## config.mk

```make
export PLATFORM = asap7
export DESIGN_NAME = seq_divider_flat
export DESIGN_NICKNAME = d
export VERILOG_FILES = /design/src/rtl/seq_divider_pkg.sv /design/src/rtl/seq_divider_if.sv /design/src/rtl/seq_divider_step.sv /design/src/rtl/seq_divider.sv /design/src/flat_wrapper.sv
export SDC_FILE = /design/constraint.sdc
export NUM_CORES = 1
export LEC_CHECK = 0
export BUFFER_PORTS_ARGS = -buffer_cell BUFx2_ASAP7_75t_R
export CAP_MARGIN = 15
export CORE_ASPECT_RATIO = 0.7
export CORE_MARGIN = 0.5
export CORE_UTILIZATION = 55
export CORNER = BC
export CTS_BUF_LIST = BUFx16f_ASAP7_75t_R
export DETAILED_ROUTE_END_ITERATION = 10
export GPL_ROUTABILITY_DRIVEN = 1
export PLACE_DENSITY = 0.87
export SYNTH_ARGS = -nofsm -noshare
export SYNTH_HDL_FRONTEND = slang
export SYNTH_SLANG_ARGS = --single-unit
export TNS_END_PERCENT = 20
```

## constraint.sdc

```tcl
# times in ps, capacitances in fF
create_clock -name clk -period 355 [get_ports clk]
set_input_delay 71 -clock clk [delete_from_list [all_inputs] [get_ports clk]]
set_output_delay 71 -clock clk [all_outputs]
set_load 10 [all_outputs]
```

## src/rtl/seq_divider_pkg.sv

```systemverilog
// Shared definitions for the sequential divider: op and state encodings,
// default datapath width and small op-decode helpers.
package seq_divider_pkg;

    localparam int DIV_WIDTH = 32;

    typedef enum logic [1:0] {
        OP_DIV  = 2'b00,
        OP_DIVU = 2'b01,
        OP_REM  = 2'b10,
        OP_REMU = 2'b11
    } div_op_e;

    typedef enum logic [1:0] {
        S_IDLE = 2'b00,
        S_CALC = 2'b01,
        S_FIX  = 2'b10,
        S_DONE = 2'b11
    } div_state_e;

    // DIV and REM treat operands as two's complement; DIVU/REMU do not.
    function automatic logic op_is_signed(input div_op_e op);
        return (op == OP_DIV) || (op == OP_REM);
    endfunction

    // REM/REMU return the remainder, DIV/DIVU the quotient.
    function automatic logic op_is_rem(input div_op_e op);
        return (op == OP_REM) || (op == OP_REMU);
    endfunction

endpackage

```

## src/rtl/seq_divider_if.sv

```systemverilog
// Request/response handshake bundle between the execute stage and the divider.
interface seq_divider_if
    import seq_divider_pkg::*;
#(
    parameter int WIDTH = DIV_WIDTH
);
    logic             in_valid;
    logic             in_ready;
    logic [WIDTH-1:0] in_a;
    logic [WIDTH-1:0] in_b;
    div_op_e          in_op;
    logic             out_valid;
    logic             out_ready;
    logic [WIDTH-1:0] out_result;
    logic             out_dz;
    logic             busy;

    // Requester side (execute stage).
    modport master (
        output in_valid, in_a, in_b, in_op, out_ready,
        input  in_ready, out_valid, out_result, out_dz, busy
    );

    // Divider side.
    modport slave (
        input  in_valid, in_a, in_b, in_op, out_ready,
        output in_ready, out_valid, out_result, out_dz, busy
    );
endinterface

```

## src/rtl/seq_divider_step.sv

```systemverilog
// One restoring-division iteration: shift {rem,quo} left and try to
// subtract the divisor from the shifted remainder.
module div_step #(
    parameter int WIDTH = 32
) (
    input  logic [WIDTH-1:0] rem,
    input  logic [WIDTH-1:0] quo,
    input  logic [WIDTH-1:0] divisor,
    output logic [WIDTH-1:0] rem_next,
    output logic [WIDTH-1:0] quo_next
);
    logic [WIDTH:0] rem_sh;
    logic [WIDTH:0] trial;
    logic           taken;

    // Trial subtract as an adder with the divisor inverted and carry-in 1.
    // When rem's MSB is set the shifted value is at least 2^WIDTH, which
    // always exceeds the divisor, so the subtract succeeds even though the
    // WIDTH+1 bit sign of trial is then meaningless; the low bits are exact.
    always_comb begin
        rem_sh   = {rem, quo[WIDTH-1]};
        trial    = rem_sh + {1'b1, ~divisor} + {{WIDTH{1'b0}}, 1'b1};
        taken    = rem[WIDTH-1] | ~trial[WIDTH];
        rem_next = taken ? trial[WIDTH-1:0] : rem_sh[WIDTH-1:0];
        quo_next = {quo[WIDTH-2:0], taken};
    end
endmodule

```

## src/rtl/seq_divider.sv

```systemverilog
// Multi-cycle radix-2 restoring divider for RV32M DIV/DIVU/REM/REMU.
// One conditional subtract per cycle on magnitudes, then a sign-fix cycle.
// Divide-by-zero and signed overflow bypass the loop straight to DONE.
module seq_divider
    import seq_divider_pkg::*;
#(
    parameter int WIDTH = DIV_WIDTH,
    parameter int CNT_W = 6
) (
    input logic         clk,
    input logic         rst,
    seq_divider_if.slave bus
);
    div_state_e       state_q, state_d;
    logic [CNT_W-1:0] cnt_q;
    logic [WIDTH-1:0] rem_q, quo_q, div_q;
    logic [WIDTH-1:0] rem_next, quo_next;
    logic             sel_rem_q;
    logic             neg_quo_q, neg_rem_q;
    logic [WIDTH-1:0] result_q;
    logic             dz_q;

    logic             accept;
    logic             sgn, a_neg, b_neg;
    logic [WIDTH-1:0] a_abs, b_abs;
    logic             is_dz, is_ovf;
    logic             last_iter;
    logic [WIDTH-1:0] quo_fix, rem_fix;

    div_step #(.WIDTH(WIDTH)) u_step (
        .rem      (rem_q),
        .quo      (quo_q),
        .divisor  (div_q),
        .rem_next (rem_next),
        .quo_next (quo_next)
    );

    // Request decode: magnitudes, sign flags and the two bypass cases.
    always_comb begin
        accept    = bus.in_valid && (state_q == S_IDLE);
        sgn       = op_is_signed(bus.in_op);
        a_neg     = sgn & bus.in_a[WIDTH-1];
        b_neg     = sgn & bus.in_b[WIDTH-1];
        a_abs     = a_neg ? (~bus.in_a + {{(WIDTH-1){1'b0}}, 1'b1}) : bus.in_a;
        b_abs     = b_neg ? (~bus.in_b + {{(WIDTH-1){1'b0}}, 1'b1}) : bus.in_b;
        is_dz     = (bus.in_b == '0);
        is_ovf    = sgn && (bus.in_a == {1'b1, {(WIDTH-1){1'b0}}})
                        && (bus.in_b == '1);
        last_iter = (cnt_q == CNT_W'(WIDTH - 1));
        quo_fix   = neg_quo_q ? (~quo_q + {{(WIDTH-1){1'b0}}, 1'b1}) : quo_q;
        rem_fix   = neg_rem_q ? (~rem_q + {{(WIDTH-1){1'b0}}, 1'b1}) : rem_q;
    end

    // State register.
    always_ff @(posedge clk) begin
        if (rst) state_q <= S_IDLE;
        else     state_q <= state_d;
    end

    // Next-state logic.
    always_comb begin
        state_d = state_q;
        case (state_q)
            S_IDLE: if (accept) state_d = (is_dz || is_ovf) ? S_DONE : S_CALC;
            S_CALC: if (last_iter) state_d = S_FIX;
            S_FIX:  state_d = S_DONE;
            S_DONE: if (bus.out_ready) state_d = S_IDLE;
            default: state_d = S_IDLE;
        endcase
    end

    // Handshake outputs decode straight from the state register.
    always_comb begin
        bus.in_ready   = (state_q == S_IDLE);
        bus.out_valid  = (state_q == S_DONE);
        bus.busy       = (state_q != S_IDLE);
        bus.out_result = result_q;
        bus.out_dz     = dz_q;
    end

    // Datapath: capture on accept, iterate in CALC, sign-fix in FIX.
    always_ff @(posedge clk) begin
        if (rst) begin
            cnt_q     <= '0;
            rem_q     <= '0;
            quo_q     <= '0;
            div_q     <= '0;
            sel_rem_q <= 1'b0;
            neg_quo_q <= 1'b0;
            neg_rem_q <= 1'b0;
            result_q  <= '0;
            dz_q      <= 1'b0;
        end else begin
            case (state_q)
                S_IDLE: if (accept) begin
                    sel_rem_q <= op_is_rem(bus.in_op);
                    neg_quo_q <= a_neg ^ b_neg;
                    neg_rem_q <= a_neg;
                    rem_q     <= '0;
                    quo_q     <= a_abs;
                    div_q     <= b_abs;
                    cnt_q     <= '0;
                    dz_q      <= is_dz;
                    if (is_dz)
                        result_q <= op_is_rem(bus.in_op) ? bus.in_a : '1;
                    else if (is_ovf)
                        result_q <= op_is_rem(bus.in_op) ? '0 : bus.in_a;
                end
                S_CALC: begin
                    rem_q <= rem_next;
                    quo_q <= quo_next;
                    cnt_q <= cnt_q + CNT_W'(1);
                end
                S_FIX: result_q <= sel_rem_q ? rem_fix : quo_fix;
                default: ;
            endcase
        end
    end
endmodule

```

## src/flat_wrapper.sv

```systemverilog
// flat-port wrapper written by rule: the top's interface ports become plain ports
module seq_divider_flat import seq_divider_pkg::*;
#(
    parameter int WIDTH = DIV_WIDTH,
    parameter int CNT_W = 6
)
  (clk, rst, bus_in_valid, bus_in_a, bus_in_b, bus_in_op, bus_out_ready, bus_in_ready, bus_out_valid, bus_out_result, bus_out_dz, bus_busy);
  seq_divider_if #(.WIDTH(WIDTH)) bus_i ();
  input logic clk;
  input logic rst;
  input wire logic [$bits(bus_i.in_valid)-1:0] bus_in_valid;
  input wire logic [$bits(bus_i.in_a)-1:0] bus_in_a;
  input wire logic [$bits(bus_i.in_b)-1:0] bus_in_b;
  input wire logic [$bits(bus_i.in_op)-1:0] bus_in_op;
  input wire logic [$bits(bus_i.out_ready)-1:0] bus_out_ready;
  output wire logic [$bits(bus_i.in_ready)-1:0] bus_in_ready;
  output wire logic [$bits(bus_i.out_valid)-1:0] bus_out_valid;
  output wire logic [$bits(bus_i.out_result)-1:0] bus_out_result;
  output wire logic [$bits(bus_i.out_dz)-1:0] bus_out_dz;
  output wire logic [$bits(bus_i.busy)-1:0] bus_busy;
  assign bus_i.in_valid = bus_in_valid;
  assign bus_i.in_a = bus_in_a;
  assign bus_i.in_b = bus_in_b;
  assign bus_i.in_op = bus_in_op;
  assign bus_i.out_ready = bus_out_ready;
  assign bus_in_ready = bus_i.in_ready;
  assign bus_out_valid = bus_i.out_valid;
  assign bus_out_result = bus_i.out_result;
  assign bus_out_dz = bus_i.out_dz;
  assign bus_busy = bus_i.busy;
  seq_divider #(.WIDTH(WIDTH), .CNT_W(CNT_W)) u_core (.clk(clk), .rst(rst), .bus(bus_i));
endmodule
```

; ---- Word level (Yosys, flattened, before mapping)
; Index checks and enable logic that the tools add are counted.
[classes]
bitwise_logic = 10
eq_ne = 12
addsub = 7
n_mux = 23
n_reduce_logical = 16
[ops]
columns = operator, n
row1 = $mux 32, 13
row2 = $pmux 32 s2, 3
row3 = $not 32->32, 5
row4 = $add 32x1->32 const B, 4
row5 = $eq 32x32->1 const B, 2
row6 = $add 33x1->33 const B, 1
row7 = $add 33x33->33, 1
row8 = $logic_not 32->1, 1
row9 = $pmux 6 s2, 1
row10 = $eq 2x2->1 const B, 4
row11 = $mux 2, 4
row12 = $pmux 2 s4, 1
row13 = $add 6x1->6 const B, 1
row14 = $eq 6x5->1 const B, 1
row15 = $mux 6, 1
row16 = $reduce_and 3->1, 2
row17 = $reduce_bool 2->1, 3
row18 = $logic_not 2->1, 2
row19 = $ne 2x1->1 const B, 2
row20 = $reduce_and 2->1, 2
row21 = $logic_and 1x1->1, 3
row22 = $logic_or 1x1->1, 3
row23 = $ne 3x1->1 const B, 1
row24 = $and 1x1->1, 2
row25 = other kinds (5), 5
[totals]
out_inout_bits = 36
elab_cells = 78
ff_bits = 140

; ---- Longest topological paths before layout
; Gate-level depths: netlist of run 1.
[depth]
word_depth = 8
depth_mapped = 14
ltp_nobuf = 13

; ---- Modules after synthesis
; A second synthesis of run 1 with hierarchy kept.
[hier_totals]
hier_cells = 1758
hier_area_um2 = 204.922
[modules_own_cells]
columns = mod, n_inst, seq_area_each_um2, cells_per_inst, area_each_um2
row1 = seq_divider, 1, 40.824, 1252, 150.655
row2 = div_step, 1, 0.000, 506, 54.267

; ---- Worst setup path after synthesis of run 1
; No wires, ideal clock.
[synth_timing]
path_type = input port to flip-flop
start = input port bus_in_a[3]
end = register u_core.result_q[19], in the netlist u_core.bus.out_result[19]
t_required_ps = 339.9
slack_ps = -16.1
arrival_ps = 356.0
path_stages = 12
cell_sequence = OR4x2 > OR4x2 > OR4x2 > OR5x1 > NOR2x1 > AND4x1 > OR3x2 > AND2x2 > BUFx6f > BUFx6f > OA21x2 > OA21x2
[synth_between]
elab_chain_len = 5
[synth_rtl]
columns = element, line
row1 = from (decl), flat_wrapper.sv:12  ; input wire logic [$bits(bus_i.in_a)-1:0] bus_in_a;
row2 = $eq 32x32->1, seq_divider.sv:47  ; is_ovf = sgn && (bus.in_a == {1'b1, {(WIDTH-1){1'b0}}})
row3 = $logic_and 1x1->1, seq_divider.sv:47
row4 = $logic_and 1x1->1, seq_divider.sv:48  ; && (bus.in_b == '1);
row5 = $ne 3x1->1 (no source line), -
row6 = $reduce_and 3->1 (no source line), -
row7 = to (signal assigned), seq_divider.sv:105  ; result_q <= op_is_rem(bus.in_op) ? bus.in_a : '1;
row8 = to (signal assigned), seq_divider.sv:107  ; result_q <= op_is_rem(bus.in_op) ? '0 : bus.in_a;
row9 = to (signal assigned), seq_divider.sv:114  ; S_FIX: result_q <= sel_rem_q ? rem_fix : quo_fix;
row10 = to (decl), seq_divider.sv:20  ; logic [WIDTH-1:0] result_q;
; No other way between the ends.
; A chain may end at the register's enable or synchronous reset.

; ---- Final worst setup path of run 1
[layout_timing]
start = register u_core.div_q[0]
end = register u_core.rem_q[12]
[layout_between]
elab_chain_len = 7
[layout_rtl]
columns = element, line
row1 = from (decl), seq_divider.sv:16  ; logic [WIDTH-1:0] rem_q, quo_q, div_q;
row2 = from (signal assigned), seq_divider.sv:101  ; div_q <= b_abs;
row3 = $not 32->32 (*), seq_divider_step.sv:22  ; trial = rem_sh + {1'b1, ~divisor} + {{WIDTH{1'b0}}, 1'b1};
row4 = $add 33x33->33 (*), seq_divider_step.sv:22
row5 = $add 33x1->33 (*), seq_divider_step.sv:22
row6 = $not 1->1, seq_divider_step.sv:23  ; taken = rem[WIDTH-1] | ~trial[WIDTH];
row7 = $or 1x1->1, seq_divider_step.sv:23
row8 = $mux 32 (*), seq_divider_step.sv:24  ; rem_next = taken ? trial[WIDTH-1:0] : rem_sh[WIDTH-1:0];
row9 = $pmux 32 s2 (*), seq_divider.sv:94  ; case (state_q)
row10 = to (signal assigned), seq_divider.sv:110  ; rem_q <= rem_next;
row11 = to (decl), seq_divider.sv:16
; Mark *: on every way between the ends. The rest lies on a longest branch, timed or not.

==> summary.txt, run 1 <==
Clock tree
  • Max H-tree Level: 4
  • Clock sinks: 140
  • CTS tree: built
  • Clock Latency Late Sink: 49 ps
  • Post-CTS Setup Repair Bufs: 0
  • CTS max path bufs: 2
  • Clock transition at path regs: 10 ps
  • Number of buffers created by CTS: 17
  • Root Buffer Master: BUFx16f

Synth
  • Post-synth top area share: 0.222
  • Fraction of registers with async set/reset: 0
  • Post-synthesis cell area: 184 sq um
  • #FFs+latches synth: 140
  • Gate Count Post-Synth: 1517
  • Most used DFF post-synth: DFFHQNx1
  • Syn nets: 1588
  • Post-Syn Area per Cell: 0.121 sq um
  • Synth warnings: 1
  • Post-synthesis sequential area ratio: 0.222
  • Synth area leaders: DFFHQNx1 (22%), XNOR2x2 (11%), AO21x1 (6.1%)
  • Number of library cell types mapped by synthesis: 45
  • Synth area leader: DFFHQNx1

Cells and area
  • Share of cells above drive strength 1: 0.502
  • Cell area after layout: 201 sq um
  • # fillers: 1618
  • Antenna diodes: 0
  • Area delta synth->final: 9.22%
  • Fin cells: 1732
  • Area of the multi-input gates: 130 sq um
  • Register area: 40.8 sq um
  • Nets: 1680
  • Fin util: 0.610

Pwr
  • Static Leak: 151 nW
  • Power Density: 17000 mW/mm^2
  • VDD IR max: 0.00664 V
  • Tot Pwr: 3.41 mW

Floorplanning
  • DIE WIDTH: 22.9 um
  • Die extent in y: 16.3 um
  • Core area: 329 sq um
  • # rows: 56
  • Initial Util: 0.559
  • Die ar.: 372 sq um
  • Num ports: 106

Timing
  • Slew @ Worst Pin: 135 ps
  • Final Slew Violations: 0
  • Final setup fails: 0
  • Slew HR: 0.578
  • Fin Clk Skew: 6.33 ps
  • RSZ-0062 raised after global routing: true
  • Final period utilization: 0.985
  • Hold WS: 36.8 ps
  • Fin Setup TNS: 0 ps
  • Final Hold Viols: 0
  • Fin crit period: 350 ps
  • Final setup margin: 5.27 ps
  • Max Clock Freq: 2860 MHz

Global routing
  • Tot GR Track Use: 0.140
  • Largest net degree at the start of global routing: 43
  • Total gr overflow: 0
  • First-pass GRT wire length: 6700 um
  • Vias in the first global route: 13248

Detailed routing
  • Vias: 14770
  • Final wirelength: 4360 um
  • Final ANT Viol Nets: 0
  • Initial DRC Count: 339
  • M2 Wirelength: 1550 um
  • Routed length on M4: 696 um
  • Avg WL per Cell: 2.52 um
  • DR vias/cell: 8.53
  • M3 Routed Length: 2040 um
  • DRC viols: 0
  • Drt pass-1 iters: 4

Flow run
  • Max-Cap Viols: 0

Worst setup path
  • Critical Path RT: 398 ps
  • Critical path arrival: 392 ps
  • Crit path max fanout: 26
  • CP Capture Type: flip-flop
  • Max stage delay on crit path: 34 ps
  • Crit-path cells: INVx1 -> NAND2x1 -> FAx1 -> NOR2x1 -> MAJx2 -> OA21x2 -> AO21x1 -> AO211x2 -> AO21x2 -> AO21x1 -> BUFx6f -> BUFx3 -> AND2x2 -> AO21x1 -> AO21x1
  • Cell mode on critical path: AO21x1
  • WS Path Type: flip-flop to flip-flop
  • Critical path's slowest cell: DFFHQNx1
  • Nature of the critical path startpoint: flip-flop

Placed design
  • RePlAce Congestion: 0.610
  • DP Worst Slack: -24.7 ps
  • Placed cells: 1702
  • Placed cell areas: 194 sq um
  • Placed wire-length estimate: 3400 um
  • Port bufs: 105

Worst hold path
  • Hold crit path type: flip-flop to flip-flop

Status
  • Status: completed
==> Yosys cell counts, drive strengths merged (2+ instances only) <==
cell type  number
DFFHQN        140
AO21          129
AND2          127
XNOR2         123
INV           116
BUF           113
OA211          93
OA21           89
OR3            77
NAND2          75
AND3           60
XOR2           50
OAI22          43
MAJ            42
OR2            38
NOR2           33
OAI21          22
AND4           21
AOI21          21
AND5           16
OR4            16
AO221          15
AOI211         12
OA22            9
AO22            8
OA222           8
OA31            4
OR5             3
AO31            2
AO32            2
AOI221          2
NOR3            2
==> report_power, final <==
| group | leakage, nW | total [mW] | switching [mW] | internal, mW |
|---|---|---|---|---|
| sequential | 22.8 | 0.804 | 0.0941 | 0.710 |
| clock | 6.47 | 0.772 | 0.295 | 0.478 |
| combinational | 122 | 1.83 | 0.853 | 0.981 |
| total | 151 | 3.41 | 1.24 | 2.17 |
==> registers in the layout, summed over array words and instances (netlist names) <==
register,cells
u_core.rem_q,32
u_core.cnt_q,6
u_core.div_q,32
u_core.neg_quo_q,1
u_core.quo_q,32
u_core.neg_rem_q,1
u_core.bus.out_dz,1
u_core.sel_rem_q,1
u_core.state_q,2
u_core.bus.out_result,32
==> routing by layer <==
layer | track usage | vias up | share of wire
M1 | - | 5529 | -
M2 | 0.345 | 7958 | 0.36
M3 | 0.274 | 1156 | 0.47
M4 | 0.0428 | 127 | 0.16
M5 | 0.0200 | 0 | 0.017
M6 | 0 | 0 | 0
M7 | 0 | - | 0
==> worst max-delay path: cells and delay by family, from the launching register on <==
| family | cells | cell delay (ps) |
|---|---|---|
| compound gates | 7 | 134 |
| fa+ha+maj | 2 | 55 |
| buf+inv | 3 | 61 |
| flops | 1 | 34 |
| simple gates | 3 | 42 |
==> placed cells by master, fill, tap and decap left out, drive strengths merged <==
master / instances
AND2: 127
AND3: 60
AND4: 21
AND5: 16
AO21: 129
AO211: 1
AO22: 8
AO221: 15
AO31: 2
AO32: 2
AO33: 1
AOI21: 21
AOI211: 12
AOI22: 1
AOI221: 2
BUF: 204
DFFHQN: 140
FA: 1
INV: 128
MAJ: 42
NAND2: 75
NAND3: 1
NOR2: 33
NOR3: 2
OA21: 89
OA211: 93
OA22: 9
OA221: 1
OA222: 8
OA31: 4
OAI21: 22
OAI22: 43
OR2: 38
OR3: 77
OR4: 16
OR5: 3
XNOR2: 123
XOR2: 50
==> worst paths after layout <==
path / depth (start not counted) / startpoint / slack [ps] / end
min reg2reg: 1 / u_core.rem_q[31] / 37 / u_core.rem_q[31]
min: 1 / u_core.rem_q[31] / 37 / u_core.rem_q[31]
max reg2reg: 15 / u_core.div_q[0] / 5 / u_core.rem_q[12]
max: 15 / u_core.div_q[0] / 5 / u_core.rem_q[12]
==> final cells by class <==
type	instances	share of cell area
Clock inverter	12	0.00443
Clock buffer	18	0.0288
Tap cell	112	0.0163
Inverter	116	0.0253
Multi-Input combinational cell	1148	0.645
Sequential cell	140	0.203
Timing Repair Buffer	186	0.0769
==> logic make-up (layout without fill, tap and decap cells) <==
family                   Yosys count  in the layout  synth area share
adder cells (fa/ha/maj)           43             43            0.0311
AND/OR/NAND/NOR                  469            469             0.232
buffers and inverters            229            332            0.0742
flip-flops                       140            140             0.222
AO/OA/AOI/OAI                    463            463             0.290
XOR/XNOR                         173            173             0.151
==> repair_timing <==
item | in CTS | in global routing
hold buffers | 0 | 0
resized for setup | 0 | 2
endpoints found under the setup margin | 0 | 8
Note: power is estimated with default switching activity, not from simulation.
==> run 2: changes to the inputs <==
BUFFER_PORTS_ARGS = -buffer_cell BUFx3_ASAP7_75t_R   (was -buffer_cell BUFx2_ASAP7_75t_R)
PLACE_DENSITY = 0.89   (was 0.87)
==> summary.txt, run 2 (synthesis gave the netlist of run 1 again) <==
Placed design
  • RePlAce Congestion: 0.623
  • Port bufs: 105
  • Placed wire-length estimate: 3410 um

Timing
  • Fin Clk Skew: 5.57 ps
  • Final setup fails: 0
  • Slew @ Worst Pin: 145 ps
  • Final Hold Viols: 0
  • Max Clock Freq: 2880 MHz
  • Final period utilization: 0.978
  • Hold WS: 36.1 ps
  • Fin crit period: 347 ps
  • Fin Setup TNS: 0 ps
  • Final Slew Violations: 0
  • Slew HR: 0.547

Clock tree
  • Root Buffer Master: BUFx16f
  • Post-CTS Setup Repair Bufs: 0
  • CTS Hold Bufs: 0
  • Clock sinks: 140
  • Clock Latency Late Sink: 48 ps
  • CTS max path bufs: 2
  • Clock transition at path regs: 12 ps
  • Max H-tree Level: 4
  • Post-CTS sizing: 0
  • CTS tree: built
  • Number of buffers created by CTS: 17

Worst setup path
  • Crit-path cells: INVx2 -> NAND2x1 -> FAx1 -> NOR2x1 -> MAJx2 -> OA21x2 -> AO21x2 -> AO211x2 -> AO21x1 -> AO21x1 -> BUFx6f -> OR3x1 -> OA211x2 -> NOR2x1
  • Critical path arrival: 382 ps
  • Crit path max-delay family: compound AO/OA/AOI/OAI gates
  • Critical path's slowest cell: DFFHQNx1
  • Max stage delay on crit path: 37 ps
  • Nature of the critical path startpoint: flip-flop
  • Worst path buffer plus inverter count: 2
  • WS Path Type: flip-flop to flip-flop
  • CP Capture Type: flip-flop
  • Crit path max fanout: 29
  • Critical Path RT: 390 ps

Floorplanning
  • Initial Util: 0.559
  • Num ports: 106
  • Core area: 329 sq um
  • DIE WIDTH: 22.9 um
  • Die ar.: 372 sq um
  • Die extent in y: 16.3 um
  • # rows: 56

Flow run
  • Max-Cap Viols: 0

Status
  • Status: completed

Cells and area
  • Nets: 1674
  • Commonest non-fill, non-tap cell in the layout: BUFx3
  • Commonest non-fill, non-tap cells in the layout: BUFx3 (168), DFFHQNx1 (140), AO21x1 (128), AND2x2 (126), XNOR2x2 (123)
  • Area delta synth->final: 10.2%
  • Share of cells above drive strength 1: 0.502
  • Antenna diodes: 0
  • Fin util: 0.615

Worst hold path
  • Hold crit path type: flip-flop to flip-flop

Detailed routing
  • Final ANT Viol Nets: 0
  • Initial DRC Count: 374
  • Drt pass-1 iters: 4
  • Final wirelength: 4460 um
  • Avg WL per Cell: 2.58 um
  • DRC viols: 0
  • DR vias/cell: 8.69
  • Vias: 14999

Global routing
  • Tot GR Track Use: 0.143
  • Total gr overflow: 0
  • First-pass GRT wire length: 6860 um
  • Vias in the first global route: 13416
  • Largest net degree at the start of global routing: 53

Pwr
  • VDD IR max: 0.00729 V
  • Static Leak: 154 nW
  • Tot Pwr: 3.49 mW
  • Power Density: 17300 mW/mm^2
==> run 2: final timing paths <==
path	startpoint	end	slack, ps	cells past startpoint
worst max-delay path	u_core.div_q[0]	u_core.rem_q[6]	8	14
worst min-delay path	u_core.rem_q[31]	u_core.rem_q[31]	36	1
worst max register to register	u_core.div_q[0]	u_core.rem_q[6]	8	14
worst min register to register	u_core.rem_q[31]	u_core.rem_q[31]	36	1
==> run 2: power breakdown <==
part	leakage (nW)	internal (mW)	switching, mW
registers	22.8	0.710	0.0963
clock network	7.24	0.547	0.296
logic	124	0.986	0.858
total	154	2.24	1.25
==> run 2: cell type report <==
type	instances	area (sq um)
sequential	140	40.8
tap	112	3.27
clock buffer	21	6.74
inverter	116	5.10
multi-input combinational	1148	130
fill	1565	127
clock inverter	10	0.642
timing repair buffer	180	16.4
==> run 2: metal layers <==
| metal | share of wire | wire (um) | vias up | global-route usage |
|---|---|---|---|---|
| M7 | 0 | 0 | - | 0 |
| M6 | 0 | 0 | 0 | 0 |
| M5 | 0.017 | 78 | 2 | 0.0198 |
| M4 | 0.17 | 774 | 149 | 0.0538 |
| M3 | 0.47 | 2100 | 1275 | 0.281 |
| M2 | 0.34 | 1500 | 8055 | 0.343 |
| M1 | - | - | 5518 | - |
==> run 2: through the flow <==
| step | setup WS, ps | area [sq um] | cells |
|---|---|---|---|
| after global placement | 2.64 | 195 | 1696 |
| after detailed placement | -3.21 | 195 | 1696 |
| after global routing | -1.05 | 203 | 1727 |
| final | 7.73 | 203 | 1727 |
| after CTS | 8.46 | 202 | 1727 |
| after floorplan | -3.49 | 184 | 1517 |
==> run 2: worst register-to-register path, delay by kind of cell, from the launching register on <==
| family | cells | stage delay (ps) |
|---|---|---|
| AOI/OAI and AO/OA | 6 | 138 |
| adders and majority gates | 2 | 55 |
| and+or+nand+nor | 4 | 75 |
| buffers and inverters | 2 | 30 |
| DFF | 1 | 37 |
==> run 3: changes to the inputs <==
CTS_BUF_LIST = not set   (was BUFx16f_ASAP7_75t_R)
==> summary.txt, run 3 (synthesis gave the netlist of run 1 again) <==
Pwr
  • Flop pwr share: 0.222
  • Combinational power share: 0.510
  • Clock share of power: 0.267
  • Power Density: 17800 mW/mm^2
  • VDD IR max: 0.00819 V
  • Switching Power: 1.25 mW
  • Switching share of power: 0.346
  • Int Pwr: 2.37 mW
  • Tot Pwr: 3.62 mW
  • Static Leak: 155 nW

Cells and area
  • Antenna diodes: 0
  • Commonest non-fill, non-tap cells in the layout: BUFx3 (168), DFFHQNx1 (140), AO21x1 (127), AND2x2 (126), XNOR2x2 (123)
  • Fin util: 0.619
  • Share of cells above drive strength 1: 0.502
  • Fin cells: 1727
  • Nets: 1674
  • # fillers: 1553
  • Commonest non-fill, non-tap cell in the layout: BUFx3
  • Area delta synth->final: 10.8%

Detailed routing
  • DRC viols: 0
  • DR vias/cell: 8.72
  • Final wirelength: 4480 um
  • Routed length on M4: 779 um
  • Final ANT Viol Nets: 0
  • Vias: 15057
  • Drt pass-1 iters: 4
  • M3 Routed Length: 2090 um
  • M2 Wirelength: 1520 um
  • Avg WL per Cell: 2.59 um
  • Initial DRC Count: 440

Worst setup path
  • R2R cell count: 14
  • WS Path Type: flip-flop to flip-flop
  • Critical Path RT: 405 ps
  • Nature of the critical path startpoint: flip-flop
  • Critical path arrival: 394 ps
  • Crit path max fanout: 29
  • CP Capture Type: flip-flop
  • Reg2reg end: u_core.rem_q[6]
  • Reg2Reg Setup Slack: 11 ps
  • Worst reg2reg startpoint: u_core.div_q[0]

Timing
  • Fin crit period: 344 ps
  • Final Hold Viols: 0
  • Slew HR: 0.587
  • Fin Clk Skew: 6.59 ps
  • RSZ-0062 raised after global routing: false
  • Final Slew Violations: 0
  • Final setup fails: 0
  • Hold WS: 31.5 ps
  • Final period utilization: 0.970
  • Slew @ Worst Pin: 132 ps
  • Max Clock Freq: 2900 MHz
  • Fin Setup TNS: 0 ps

Global routing
  • First-pass GRT wire length: 6850 um
  • Largest net degree at the start of global routing: 53
  • Tot GR Track Use: 0.143
  • Total gr overflow: 0
  • Vias in the first global route: 13400

Flow run
  • Max-Cap Viols: 0

Worst hold path
  • Hold Path Depth: 3
  • Hold crit path type: input pin to flip-flop
  • Hold Startpoint: bus_out_ready
  • Hold Path End: u_core.state_q[1]

Clock tree
  • Max H-tree Level: 4
  • Clock transition at path regs: 11 ps
  • Post-CTS Setup Repair Bufs: 0
  • CTS Hold Bufs: 0
  • CTS max path bufs: 2
  • Clock sinks: 140
  • Post-CTS sizing: 0
  • Clock Latency Late Sink: 61 ps
  • Root Buffer Master: BUFx8
  • Number of buffers created by CTS: 17
  • CTS tree: built

Placed design
  • Placed cells: 1696
  • Placed wire-length estimate: 3410 um
  • RePlAce Congestion: 0.623
  • Port bufs: 105

Floorplanning
  • # rows: 56
  • Core area: 329 sq um
  • DIE WIDTH: 22.9 um
  • Die extent in y: 16.3 um
  • Die ar.: 372 sq um
  • Initial Util: 0.559
  • Num ports: 106

Status
  • Status: completed
==> run 3: changes by cell type in the layout (fill, tap and decap cells not counted), moves of 2 or more <==
cell / change
BUFx12: +4
INVx2: -6
BUFx4f: +2
BUFx16f: -5
BUFx24: +4
==> run 3: layout make-up <==
class	count	area, sq um	share of cell area
Multi-Input combinational cell	1148	130	0.636
Sequential cell	140	40.8	0.200
Timing Repair Buffer	180	16.4	0.0808
Clock buffer	27	8.22	0.0404
Inverter	116	5.10	0.0251
Tap cell	112	3.27	0.0160
Clock inverter	4	0.292	0.00143
==> run 3: power by group through the flow <==
stage | clock [mW] | sequential (mW) | combinational, mW
floorplan | 0 | 0.780 | 1.63
CTS | 0.968 | 0.805 | 1.82
detailed placement | 0 | 0.820 | 1.81
finish | 0.968 | 0.805 | 1.85
global placement | 0 | 0.819 | 1.79
global route | 0.986 | 0.810 | 1.90
==> run 3: through the flow <==
stage	area (sq um)	setup slack, ps
2_1_floorplan	184	-3.49
3_3_place_gp	195	2.64
3_5_place_dp	195	-3.21
4_1_cts	204	8.30
5_1_grt	204	1.22
6_report	204	10.6
==> run 3: worst max-delay path, stage by stage, from the launching register on <==
cell      delay [ps]
DFFHQNx1          37
INVx2             11
NAND2x1            9
FAx1              31
NOR2x1            15
MAJx2             24
OA21x2            18
AO21x2            23
AO211x2           23
AO21x2            23
AO21x1            20
BUFx6f            20
OR3x1             26
OA211x2           28
NOR2x1             7
==> run 3: worst max-delay path by stage <==
stage	to	cells past startpoint	from	slack (ps)
final	u_core.rem_q[6]	14	u_core.div_q[0]	11
after global routing	u_core.rem_q[6]	14	u_core.div_q[0]	1
after CTS	u_core.rem_q[9]	14	u_core.div_q[0]	8
after detailed placement	u_core.bus.out_result[31]	12	bus_in_a[2]	-3
after global placement	u_core.bus.out_result[23]	12	bus_in_a[2]	3
after floorplan	u_core.bus.out_result[19]	12	bus_in_a[1]	-3
==> run 3: routing by layer <==
metal | GRT usage | vias to the layer above
M7 | 0 | -
M6 | 0 | 0
M5 | 0.0205 | 2
M4 | 0.0564 | 151
M3 | 0.278 | 1293
M2 | 0.342 | 8093
M1 | - | 5518
